<file path="src/rtl/fifo_uart_tx.sv">
// UART transmitter that drains an upstream 8-bit FIFO one byte at a time.
// Frame: start bit, 8 data bits LSB first, optional even parity, one stop bit.
module fifo_uart_tx #(
  parameter int CLKS_PER_BIT = 16,
  parameter bit PARITY_EN    = 1'b0
) (
  input  logic       clk,
  input  logic       rst,
  input  logic       fifo_empt,
  input  logic [7:0] fifo_data,
  output logic       fifo_rd_en,
  output logic       tx,
  output logic       busy,
  output logic       tx_done
);

  localparam int            CW      = $clog2(CLKS_PER_BIT);
  localparam logic [CW-1:0] CNT_MAX = CW'(CLKS_PER_BIT - 1);

  typedef enum logic [2:0] {
    IDLE,
    FETCH,
    LOAD,
    START,
    DATA,
    PARITY,
    STOP
  } state_t;

  state_t        state_reg, state_next;
  logic [CW-1:0] cnt_reg, cnt_next;
  logic [2:0]    bit_idx_reg, bit_idx_next;
  logic [7:0]    shift_reg, shift_next;
  logic          parity_reg, parity_next;
  logic          tx_reg, tx_next;
  logic          rd_en_reg, rd_en_next;
  logic          busy_reg, busy_next;
  logic          done_reg, done_next;
  logic          bit_end;

  assign bit_end = (cnt_reg == CNT_MAX);

  always_ff @(posedge clk) begin
    if (!rst) begin
      state_reg   <= IDLE;
      cnt_reg     <= '0;
      bit_idx_reg <= '0;
      shift_reg   <= '0;
      parity_reg  <= 1'b0;
      tx_reg      <= 1'b1;
      rd_en_reg   <= 1'b0;
      busy_reg    <= 1'b0;
      done_reg    <= 1'b0;
    end else begin
      state_reg   <= state_next;
      cnt_reg     <= cnt_next;
      bit_idx_reg <= bit_idx_next;
      shift_reg   <= shift_next;
      parity_reg  <= parity_next;
      tx_reg      <= tx_next;
      rd_en_reg   <= rd_en_next;
      busy_reg    <= busy_next;
      done_reg    <= done_next;
    end
  end

  always_comb begin
    state_next   = state_reg;
    bit_idx_next = bit_idx_reg;
    shift_next   = shift_reg;
    parity_next  = parity_reg;
    done_next    = 1'b0;

    case (state_reg)
      IDLE: begin
        if (!fifo_empt) state_next = FETCH;
      end
      FETCH: begin
        state_next = LOAD;
      end
      LOAD: begin
        shift_next   = fifo_data;
        parity_next  = 1'b0;
        bit_idx_next = '0;
        state_next   = START;
      end
      START: begin
        if (bit_end) state_next = DATA;
      end
      DATA: begin
        if (bit_end) begin
          shift_next   = {1'b0, shift_reg[7:1]};
          parity_next  = parity_reg ^ shift_reg[0];
          bit_idx_next = bit_idx_reg + 3'd1;
          if (bit_idx_reg == 3'd7) state_next = PARITY_EN ? PARITY : STOP;
        end
      end
      PARITY: begin
        if (bit_end) state_next = STOP;
      end
      STOP: begin
        if (bit_end) begin
          state_next = IDLE;
          done_next  = 1'b1;
        end
      end
      default: begin
        state_next = IDLE;
      end
    endcase

    // The baud counter restarts on every state change and wraps at each bit boundary.
    if (state_next != state_reg || bit_end) cnt_next = '0;
    else                                    cnt_next = cnt_reg + CW'(1);

    // Outputs are derived from the upcoming state so they leave the flops aligned with it.
    case (state_next)
      START:   tx_next = 1'b0;
      DATA:    tx_next = shift_next[0];
      PARITY:  tx_next = parity_next;
      default: tx_next = 1'b1;
    endcase
    rd_en_next = (state_next == FETCH);
    busy_next  = (state_next != IDLE);
  end

  assign fifo_rd_en = rd_en_reg;
  assign tx         = tx_reg;
  assign busy       = busy_reg;
  assign tx_done    = done_reg;

endmodule

</file>
<file path="config.mk">
export PLATFORM = asap7
export DESIGN_NAME = fifo_uart_tx
export DESIGN_NICKNAME = d
export VERILOG_FILES = /design/src/rtl/fifo_uart_tx.sv
export SDC_FILE = /design/constraint.sdc
export NUM_CORES = 1
export LEC_CHECK = 0
export ABC_AREA = 1
export BUFFER_PORTS_ARGS = -buffer_cell BUFx2_ASAP7_75t_R
export CAP_MARGIN = 20
export CORE_ASPECT_RATIO = 0.75
export CORE_UTILIZATION = 55
export CORNER = BC
export CTS_CLUSTER_SIZE = 24
export DETAILED_ROUTE_END_ITERATION = 10
export PLACE_DENSITY = 0.77
export SLEW_MARGIN = 20
export SYNTH_ARGS = -nofsm -noshare
export SYNTH_HDL_FRONTEND = slang
export SYNTH_SLANG_ARGS = --single-unit
</file>
<file path="constraint.sdc">
# times in ps, capacitances in fF
create_clock -name clk -period 190 [get_ports clk]
set_clock_uncertainty 10 [all_clocks]
set_input_delay 0 -clock clk [delete_from_list [all_inputs] [get_ports clk]]
set_output_delay 0 -clock clk [all_outputs]
set_load 5 [all_outputs]
</file>
==> impl_metrics.ini, run 1 <==
[status]
status = completed

[clock_network]
cts_root_buffer = BUFx2
cts_tree = built
numCtsBuffers = 3
h-tree-depth = 1
clk_latency_ps = 36
cts_sinks = 23
clk_path_buf_depth = 2
path_clk_slew_ps = 30

[worst_setup_path]
reg2regPathDepth = 7
required_ps = 206
cp-end-kind = flop
path_cells = BUFx3, NAND3x1, NOR2x2, NAND2x1, AND2x2, OAI21x1, NAND3x1
cpMaxStageDelayCell = DFFHQNx2
crit_buf_inv = 1
worstPathArrival_ps = 200
crit_top_cell = NAND3x1
crit_family = simple AND/OR/NAND/NOR gates
crit_fanout = 6
worstSetupStartpointType = flop
timing.rr.start = state_reg[1]
rrSetupSlack_ps = 6
r2r-end = tx
critPathMaxStageDelay_ps = 58
crit_type = reg2reg

[logic_synthesis]
ys_warn_count = 1
synthAdderAreaFrac_pct = 0
synth.area.top_cells = DFFHQNx1, AND2x2, NOR2x1
ys.flop_type = DFFHQNx1
synth_compound_area_share_pct = 17.1
avgSynthCellArea_um2 = 0.126
synth_cells = 155
synth_area_um2 = 19.6
synth-seq-cells = 23
yosys.area_share.simple_pct = 35.7
ys_seq_area_share_pct = 34.3
synth_area_leader_cell = DFFHQNx1
synth_comb_area_leader = simple AND/OR/NAND/NOR gates
synth_nets = 166
yosysTopAreaCellShare_pct = 34.3
ys_types = 25
synth_xor_xnor_area_share_pct = 2.46
async_flop_share_pct = 0

[routing]
routed_via_density = 5.89
wire_per_inst_um = 1.43
drtAntennaViolNets = 0
postRouteWirelength_um = 342
drt-initial-drc-count = 10
drc = 0
via_count = 1413
first_pass_iters = 2

[floorplan]
die_area_um2 = 63.7
die_h_um = 7.17
initial_core_util_pct = 58.7
io_pins = 15
core_um2 = 33.3
std_cell_rows = 18
die_w_um = 8.89

[place]
gp_congestion = 0.498
placed_cells = 211
dp_hpwl_um = 243
io_buffers = 14

[hold_path]
min_to = state_reg[0]
hold_class = in2reg
holdPathStages = 6
min_from = fifo_empt

[timing]
slew_headroom_pct = 88.0
tightest_slew_ps = 38.4
post-route-period-util_pct = 96.7
fin_crit_ps = 184
setup_violations = 0
rsz0062_at_grt = no
drv_slew = 0
final.setup.tns_ps = 0
hold_ws_ps = 0.904
fmax_mhz = 5440
finalHoldViolCount = 0

[power_and_ir_drop]
leakage_uw = 0.0151
powerDensity_nw_per_um2 = 21600
vdd_drop_max_mv = 5.35

[grt]
grt_max_degree = 14
grt_pass1_vias = 1405
grt_pass1_wl_um = 574
grt_usage_pct = 7.00
grt_overflow = 0

[layout]
drive_gt1_share_pct = 44.6
final_common_cell = BUFx2
layout_common_cells = BUFx2, INVx1, DFFHQNx1
antenna_cells = 0
fin_cells = 240
final_util_pct = 72.4
area.growth.synth_to_final_pct = 23.2
fin_nets = 216
largest_register_ffs = 8

[flow_run]
maxCapViolCount = 0
## worst max-delay path by stage
stage,startpoint,endpoint,depth (start not counted)
floorplan,cnt_reg[0],cnt_reg[0],6
global placement,state_reg[2],busy,7
detailed placement,state_reg[2],cnt_reg[3],7
CTS,state_reg[1],tx,7
global route,state_reg[2],cnt_reg[3],7
finish,state_reg[1],tx,7
## cell type report
class	instances	area (um2)
clock buffer	4	0.452
sequential	23	6.74
inverter	27	1.18
tap	36	1.05
timing repair buffer	49	3.79
fill	176	9.20
multi-input combinational	101	10.9
## per-stage QoR
step	power [uW]	cell area [um2]	worst slack [ps]
2_1_floorplan	374	19.6	4.81
3_3_place_gp	396	21.8	5.24
3_5_place_dp	399	21.8	2.26
4_1_cts	519	24.0	0.721
5_1_grt	536	24.1	0.650
6_report	521	24.1	6.19
## cell families (layout without fill, tap and decap cells)
| group | Yosys count | in the layout |
|---|---|---|
| AND/OR/NAND/NOR | 67 | 67 |
| flip-flops | 23 | 23 |
| buffers and inverters | 32 | 80 |
| XOR/XNOR | 3 | 3 |
| AO/OA/AOI/OAI | 30 | 31 |
## cell usage after synthesis, types with 2 or more instances
cell	number
INVx1	27
DFFHQNx1	23
AND2x2	18
NOR2x1	15
NAND2x1	12
OA21x2	7
AO32x1	6
NOR3x1	6
OAI21x1	6
AOI21x1	5
NAND3x1	4
NOR2x2	4
AND3x1	3
AO21x1	3
AO22x1	2
BUFx12f	2
BUFx6f	2
NAND2x2	2
XOR2x2	2
## worst register-to-register path: cells and delay by family (launching register included)
family	cells	stage delay, ps
flops	1	58
compound gates	1	9
buf+inv	1	22
simple gates	5	76
## power breakdown
group	total, uW	internal [uW]	switching (uW)
clock	114	57.3	56.9
combinational	183	83.1	100
sequential	223	212	10.8
total	521	353	168
## what timing repair did
action                     in CTS  in global routing
hold endpoints to repair       19                  0
hold buffers                   24                  0
setup endpoints to repair       0                  7
resized for setup               0                  2
setup buffers                   0                  0
## layer usage
| layer | routed length [um] | GRT usage [%] | up-vias |
|---|---|---|---|
| M7 | 0 | 0 | - |
| M6 | 0 | 0 | 0 |
| M5 | 8 | 1.68 | 0 |
| M4 | 39 | 2.76 | 9 |
| M3 | 150 | 12.9 | 82 |
| M2 | 143 | 16.8 | 727 |
| M1 | - | - | 595 |
No activity file was read; power rests on OpenSTA's default activity.
==> run 2: changes to the inputs <==
--- a/config.mk
+++ b/config.mk
@@ -5,7 +5,7 @@
 export SDC_FILE = /design/constraint.sdc
 export NUM_CORES = 1
 export LEC_CHECK = 0
-export ABC_AREA = 1
+export ABC_AREA = 0
 export BUFFER_PORTS_ARGS = -buffer_cell BUFx2_ASAP7_75t_R
 export CAP_MARGIN = 20
 export CORE_ASPECT_RATIO = 0.75
@@ -13,6 +13,7 @@
 export CORNER = BC
 export CTS_CLUSTER_SIZE = 24
 export DETAILED_ROUTE_END_ITERATION = 10
+export HOLD_SLACK_MARGIN = 12.0
 export PLACE_DENSITY = 0.77
 export SLEW_MARGIN = 20
 export SYNTH_ARGS = -nofsm -noshare
==> run 2 against run 1 <==
  * Synthesized cell count down 12%
  * Utilization grew 5.0 points
  * Critical path depth did not move
  * Fmax fell by 2.7%
  * Sequential share of layout area up 1.6 points
  * Total power down 28%
  * Final cell count fell by 4.2%
  * Sequential power shrank 9.4%
==> impl_metrics.ini, run 2 <==
[hold_path]
min_from = fifo_empt
min_to = fifo_rd_en
hold_class = in2reg
holdPathStages = 7

[worst_setup_path]
rrSetupSlack_ps = 1
crit_type = reg2reg
cpMaxStageDelayCell = DFFHQNx2
worstSetupStartpointType = flop
crit_family = simple AND/OR/NAND/NOR gates
path_cells = BUFx3, OR3x1, NOR2x1, AOI211x1, BUFx3, NAND2x1, AO21x1
r2r-end = busy
cp-end-kind = flop
crit_buf_inv = 2
crit_fanout = 5
crit_top_cell = BUFx3
critPathMaxStageDelay_ps = 46
worstPathArrival_ps = 208
timing.rr.start = cnt_reg[0]
required_ps = 209
reg2regPathDepth = 7

[routing]
drt-initial-drc-count = 23
via_count = 1436
wl_m2_um = 129
drtAntennaViolNets = 0
postRouteWirelength_um = 343
m3_length_um = 168
dr_wl_m4_um = 34
routed_via_density = 6.24
wire_per_inst_um = 1.49
first_pass_iters = 4
drc = 0

[place]
dpl_cell_area_um2 = 19.9
gp_congestion = 0.491
io_buffers = 14
post-place-ws_ps = 0.736
dp_hpwl_um = 221

[timing]
finalHoldViolCount = 0
slew_headroom_pct = 83.7
tightest_slew_ps = 52.1
fmax_mhz = 5290
fin_ws_ps = 1.00
drv_slew = 0
setup_violations = 0
rsz0062_at_grt = yes
fin_crit_ps = 189
final.setup.tns_ps = 0
post-route-period-util_pct = 99.5

[logic_synthesis]
ys_warn_count = 1
synth.area.top_cells = DFFHQNx1, NOR2x1, OA21x2
avgSynthCellArea_um2 = 0.127
ys_types = 28
ys_seq_area_share_pct = 38.5
synth_area_leader_cell = DFFHQNx1
synth_nets = 148
synth.top_cells.by_count = DFFHQNx1, INVx1, NOR2x1, OA21x2
ys.flop_type = DFFHQNx1
yosysTopAreaCellShare_pct = 38.5
async_flop_share_pct = 0
synth_cells = 137
synth_area_um2 = 17.4
yosysMostFrequentCell = DFFHQNx1
synth-seq-cells = 23

[layout]
area.growth.synth_to_final_pct = 31.0
drive_gt1_share_pct = 49.5
largest_register_ffs = 8
antenna_cells = 0
post-route-cell-area_um2 = 22.8
final_common_cell = BUFx2
layout_common_cells = BUFx2, DFFHQNx1, INVx1
fin_nets = 208

[power_and_ir_drop]
leakage_uw = 0.0146
power_uw = 373
powerDensity_nw_per_um2 = 16300
vdd_drop_max_mv = 4.15

[floorplan]
initial_core_util_pct = 59.1
io_pins = 15
core_um2 = 29.5
die_h_um = 6.87
std_cell_rows = 17
die_w_um = 8.50
die_area_um2 = 58.4

[clock_network]
numCtsBuffers = 3
clk_latency_ps = 36
h-tree-depth = 1
cts_root_buffer = BUFx2
cts_sinks = 23
cts_tree = built
clk_path_buf_depth = 2
path_clk_slew_ps = 29

[flow_run]
maxCapViolCount = 0

[grt]
grt_pass1_vias = 1377
grt_max_degree = 15
grt_pass1_wl_um = 578
grt_usage_pct = 7.77
grt_overflow = 0

[status]
status = completed
## run 2: changes by cell type after synthesis, sizes merged, moves of 4 or more
cell and delta:
AO32 -5, INV -7, OAI21 -4, AND2 -13, NAND3 -4, AND4 +6, NOR2 -5, NAND2 -9
NOR3 -6, AO22 +4, BUF +5, OR3 +5, AOI211 +4, OA21 +4
## run 2: routing by layer
| metal | vias up | track usage, % | part of all wire (%) |
|---|---|---|---|
| M1 | 588 | - | - |
| M2 | 740 | 17.3 | 38 |
| M3 | 94 | 15.5 | 49 |
| M4 | 14 | 2.93 | 9.9 |
| M5 | 0 | 2.12 | 2.9 |
| M6 | 0 | 0 | 0 |
| M7 | - | 0 | 0 |
## run 2: worst max path at each step
stage,start,endpoint,slack (ps),cells past startpoint
after floorplan,cnt_reg[0],tx,-6,6
after global placement,cnt_reg[0],tx,0.8,6
after detailed placement,cnt_reg[0],busy,0.7,7
after CTS,cnt_reg[0],busy,2,7
after global routing,cnt_reg[0],tx,-3,7
final,cnt_reg[0],busy,1,7
## run 2: final cells by class
class | count | area, um2
multi-input combinational | 84 | 8.94
sequential | 23 | 6.74
fill | 141 | 6.66
timing repair buffer | 65 | 4.99
tap | 34 | 0.991
inverter | 20 | 0.889
clock buffer | 4 | 0.292
## run 2: tightest hold or removal path, cell delays in order
cell    delay (ps)
BUFx2           10
BUFx2           11
BUFx2           13
INVx1            5
BUFx2           12
AND4x1          10
BUFx2           12
## run 2: what timing repair did
item	CTS	global route
hold buffers	34	0
setup endpoints to repair	0	4
gates resized for setup	0	2
setup buffers	0	1
hold endpoints to repair	23	0
## run 2: per-stage QoR
step | hold slack (ps) | utilization (%) | instances
3_3_place_gp | 7.34 | 67.6 | 191
4_1_cts | 12.5 | 77.0 | 229
2_1_floorplan | -5.90 | - | 137
5_1_grt | 12.5 | 77.4 | 230
6_report | 13.3 | 77.4 | 230
3_5_place_dp | 8.00 | 67.6 | 191
## run 2: where the power goes
group / internal, uW / total [uW] / switching [uW]
Combinational: 44.4 / 87.1 / 42.6
Sequential: 195 / 202 / 7.38
Clock: 28.3 / 83.6 / 55.3
Total: 268 / 373 / 105
## run 2: cells by family after synthesis
logic type / after synthesis / share of synthesized area [%]
flops: 23 / 38.5
xor+xnor: 1 / 0.921
simple gates: 46 / 24.4
buf+inv: 30 / 10.2
compound gates: 37 / 26.0
==> run 3: changes to the inputs <==
--- a/config.mk
+++ b/config.mk
@@ -5,16 +5,15 @@
 export SDC_FILE = /design/constraint.sdc
 export NUM_CORES = 1
 export LEC_CHECK = 0
-export ABC_AREA = 0
+export ABC_AREA = 1
 export BUFFER_PORTS_ARGS = -buffer_cell BUFx2_ASAP7_75t_R
 export CAP_MARGIN = 20
 export CORE_ASPECT_RATIO = 0.75
-export CORE_UTILIZATION = 55
+export CORE_UTILIZATION = 30
 export CORNER = BC
 export CTS_CLUSTER_SIZE = 24
 export DETAILED_ROUTE_END_ITERATION = 10
 export HOLD_SLACK_MARGIN = 12.0
-export PLACE_DENSITY = 0.77
 export SLEW_MARGIN = 20
 export SYNTH_ARGS = -nofsm -noshare
 export SYNTH_HDL_FRONTEND = slang
==> run 3 against run 2 <==
  * Design area is 9.4% higher
  * Total power is 33% higher
  * Clock power hardly changed
  * Worst hold slack better by 0.60 ps
  * First-iteration DRC count is 39% higher
  * Die area is 74% higher
  * Register-to-register slack better by 5 ps
  * Routed wire length is 0.58% higher
  * Sequential power is 9% higher
  * Flip-flop and latch count stayed put
  * Fmax is 2.6% higher
  * Largest power group unchanged
==> impl_metrics.ini, run 3 (synthesis gave the netlist of run 1 again) <==
[grt]
grt_pass1_wl_um = 575
grt_pass1_vias = 1385
grt_overflow = 0
grt_usage_pct = 4.49
grt_max_degree = 15

[worst_setup_path]
crit_fanout = 7
cp-end-kind = flop
crit_family = simple AND/OR/NAND/NOR gates
path_cells = BUFx4f, NAND3x1, NOR2x2, NAND2x1, AND2x2, OAI21x1, NAND3x1
cpMaxStageDelayCell = DFFHQNx1
worstPathArrival_ps = 202
crit_type = reg2reg
crit_top_cell = NAND3x1
timing.rr.start = state_reg[1]
worstSetupStartpointType = flop
critPathMaxStageDelay_ps = 52
crit_buf_inv = 1
startpoint = state_reg[1]
required_ps = 207

[clock_network]
cts_setup_buffers = 0
clk_latency_ps = 37
numCtsBuffers = 3
h-tree-depth = 1
path_clk_slew_ps = 27
cts_sinks = 23
clk_path_buf_depth = 2
cts_root_buffer = BUFx2
cts_tree = built

[timing]
slew_headroom_pct = 87.6
setup_violations = 0
drv_slew = 0
final.setup.tns_ps = 0
fin_crit_ps = 184
finalHoldViolCount = 0
tightest_slew_ps = 39.7
rsz0062_at_grt = no
fmax_mhz = 5430
post-route-period-util_pct = 97.0

[place]
dp_hpwl_um = 248
io_buffers = 14
placed_cells = 226
gp_congestion = 0.521

[power_and_ir_drop]
powerDensity_nw_per_um2 = 19900
power_uw = 497
leakage_uw = 0.0155
vdd_drop_max_mv = 4.26

[layout]
largest_register_ffs = 8
final_common_cell = BUFx2
layout_common_cells = BUFx2, INVx1, DFFHQNx1
area.growth.synth_to_final_pct = 27.5
fill_cells = 318
drive_gt1_share_pct = 46.0
fin_nets = 223
fin_cells = 261
antenna_cells = 0

[routing]
wl_m2_um = 163
first_pass_iters = 2
via_count = 1397
postRouteWirelength_um = 345
top_layer = M5
wire_per_inst_um = 1.32
m3_length_um = 140
dr_wl_m4_um = 27
drc = 0
drt-initial-drc-count = 32
routed_via_density = 5.35
drtAntennaViolNets = 0

[status]
status = completed

[flow_run]
maxCapViolCount = 0

[floorplan]
die_h_um = 9.00
io_pins = 15
std_cell_rows = 25
initial_core_util_pct = 31.2
core_um2 = 62.7
die_area_um2 = 102
die_w_um = 11.3

[hold_path]
min_from = fifo_empt
hold_class = in2reg
[run 3: cell types whose count changed in the layout (fill, tap and decap cells not counted), moves of 4 or more]
cell,delta
OA21x2,-4
BUFx3,-9
NAND3x1,+4
AO22x1,-4
OR3x1,-5
INVx1,+8
AND2x2,+13
NOR2x2,+4
AO32x1,+5
AOI211x1,-4
NOR3x1,+6
NAND2x1,+7
OAI21x1,+4
AND4x1,-4
[run 3: where the power goes]
group	leakage [uW]	internal (uW)	total (uW)	switching [uW]
clock network	0.000174	28.3	83.9	55.6
logic	0.0116	90.1	192	102
registers	0.00373	211	221	9.64
total	0.0155	330	497	168
[run 3: tightest hold or removal path, stage by stage]
cell     delay [ps]
BUFx2            11
BUFx2            12
BUFx2            14
AOI21x1          10
OR4x1            15
NOR3x1           11
[run 3: final cells by class]
type / instances / area, um2 / area share [%]
multi-input combinational: 100 / 10.8 / 43.3
sequential: 23 / 6.71 / 26.9
timing repair buffer: 57 / 4.53 / 18.2
tap: 50 / 1.46 / 5.84
inverter: 27 / 1.18 / 4.73
clock buffer: 4 / 0.292 / 1.17
[run 3: through the flow]
stage | area, um2 | setup WS [ps] | hold WS, ps | util, %
after floorplan | 19.6 | 4.81 | -10.0 | -
after global placement | 22.4 | 6.11 | 14.2 | 35.7
after detailed placement | 22.4 | 6.08 | 13.4 | 35.7
after CTS | 24.9 | 4.11 | 13.0 | 39.8
after global routing | 25.0 | 0.286 | 13.5 | 39.8
final | 25.0 | 5.76 | 13.9 | 39.8
[run 3: routing by layer]
layer / track usage (%) / vias up
M7: 0 / -
M6: 0 / 0
M5: 1.54 / 0
M4: 1.87 / 13
M3: 7.71 / 50
M2: 10.9 / 727
M1: - / 607
[run 3: what timing repair did]
item,4_1_cts,5_1_grt
endpoints found under the setup margin,0,1
hold buffers,31,0
resized for setup,0,1
hold endpoints to repair,23,0
[run 3: worst paths after layout]
| kind | endpoint | slack, ps | cells after the start |
|---|---|---|---|
| setup reg to reg | tx | 6 | 7 |
| hold reg to reg | bit_idx_reg[1] | 43 | 2 |
| hold / removal | cnt_reg[1] | 14 | 6 |
| setup / recovery | tx | 6 | 7 |
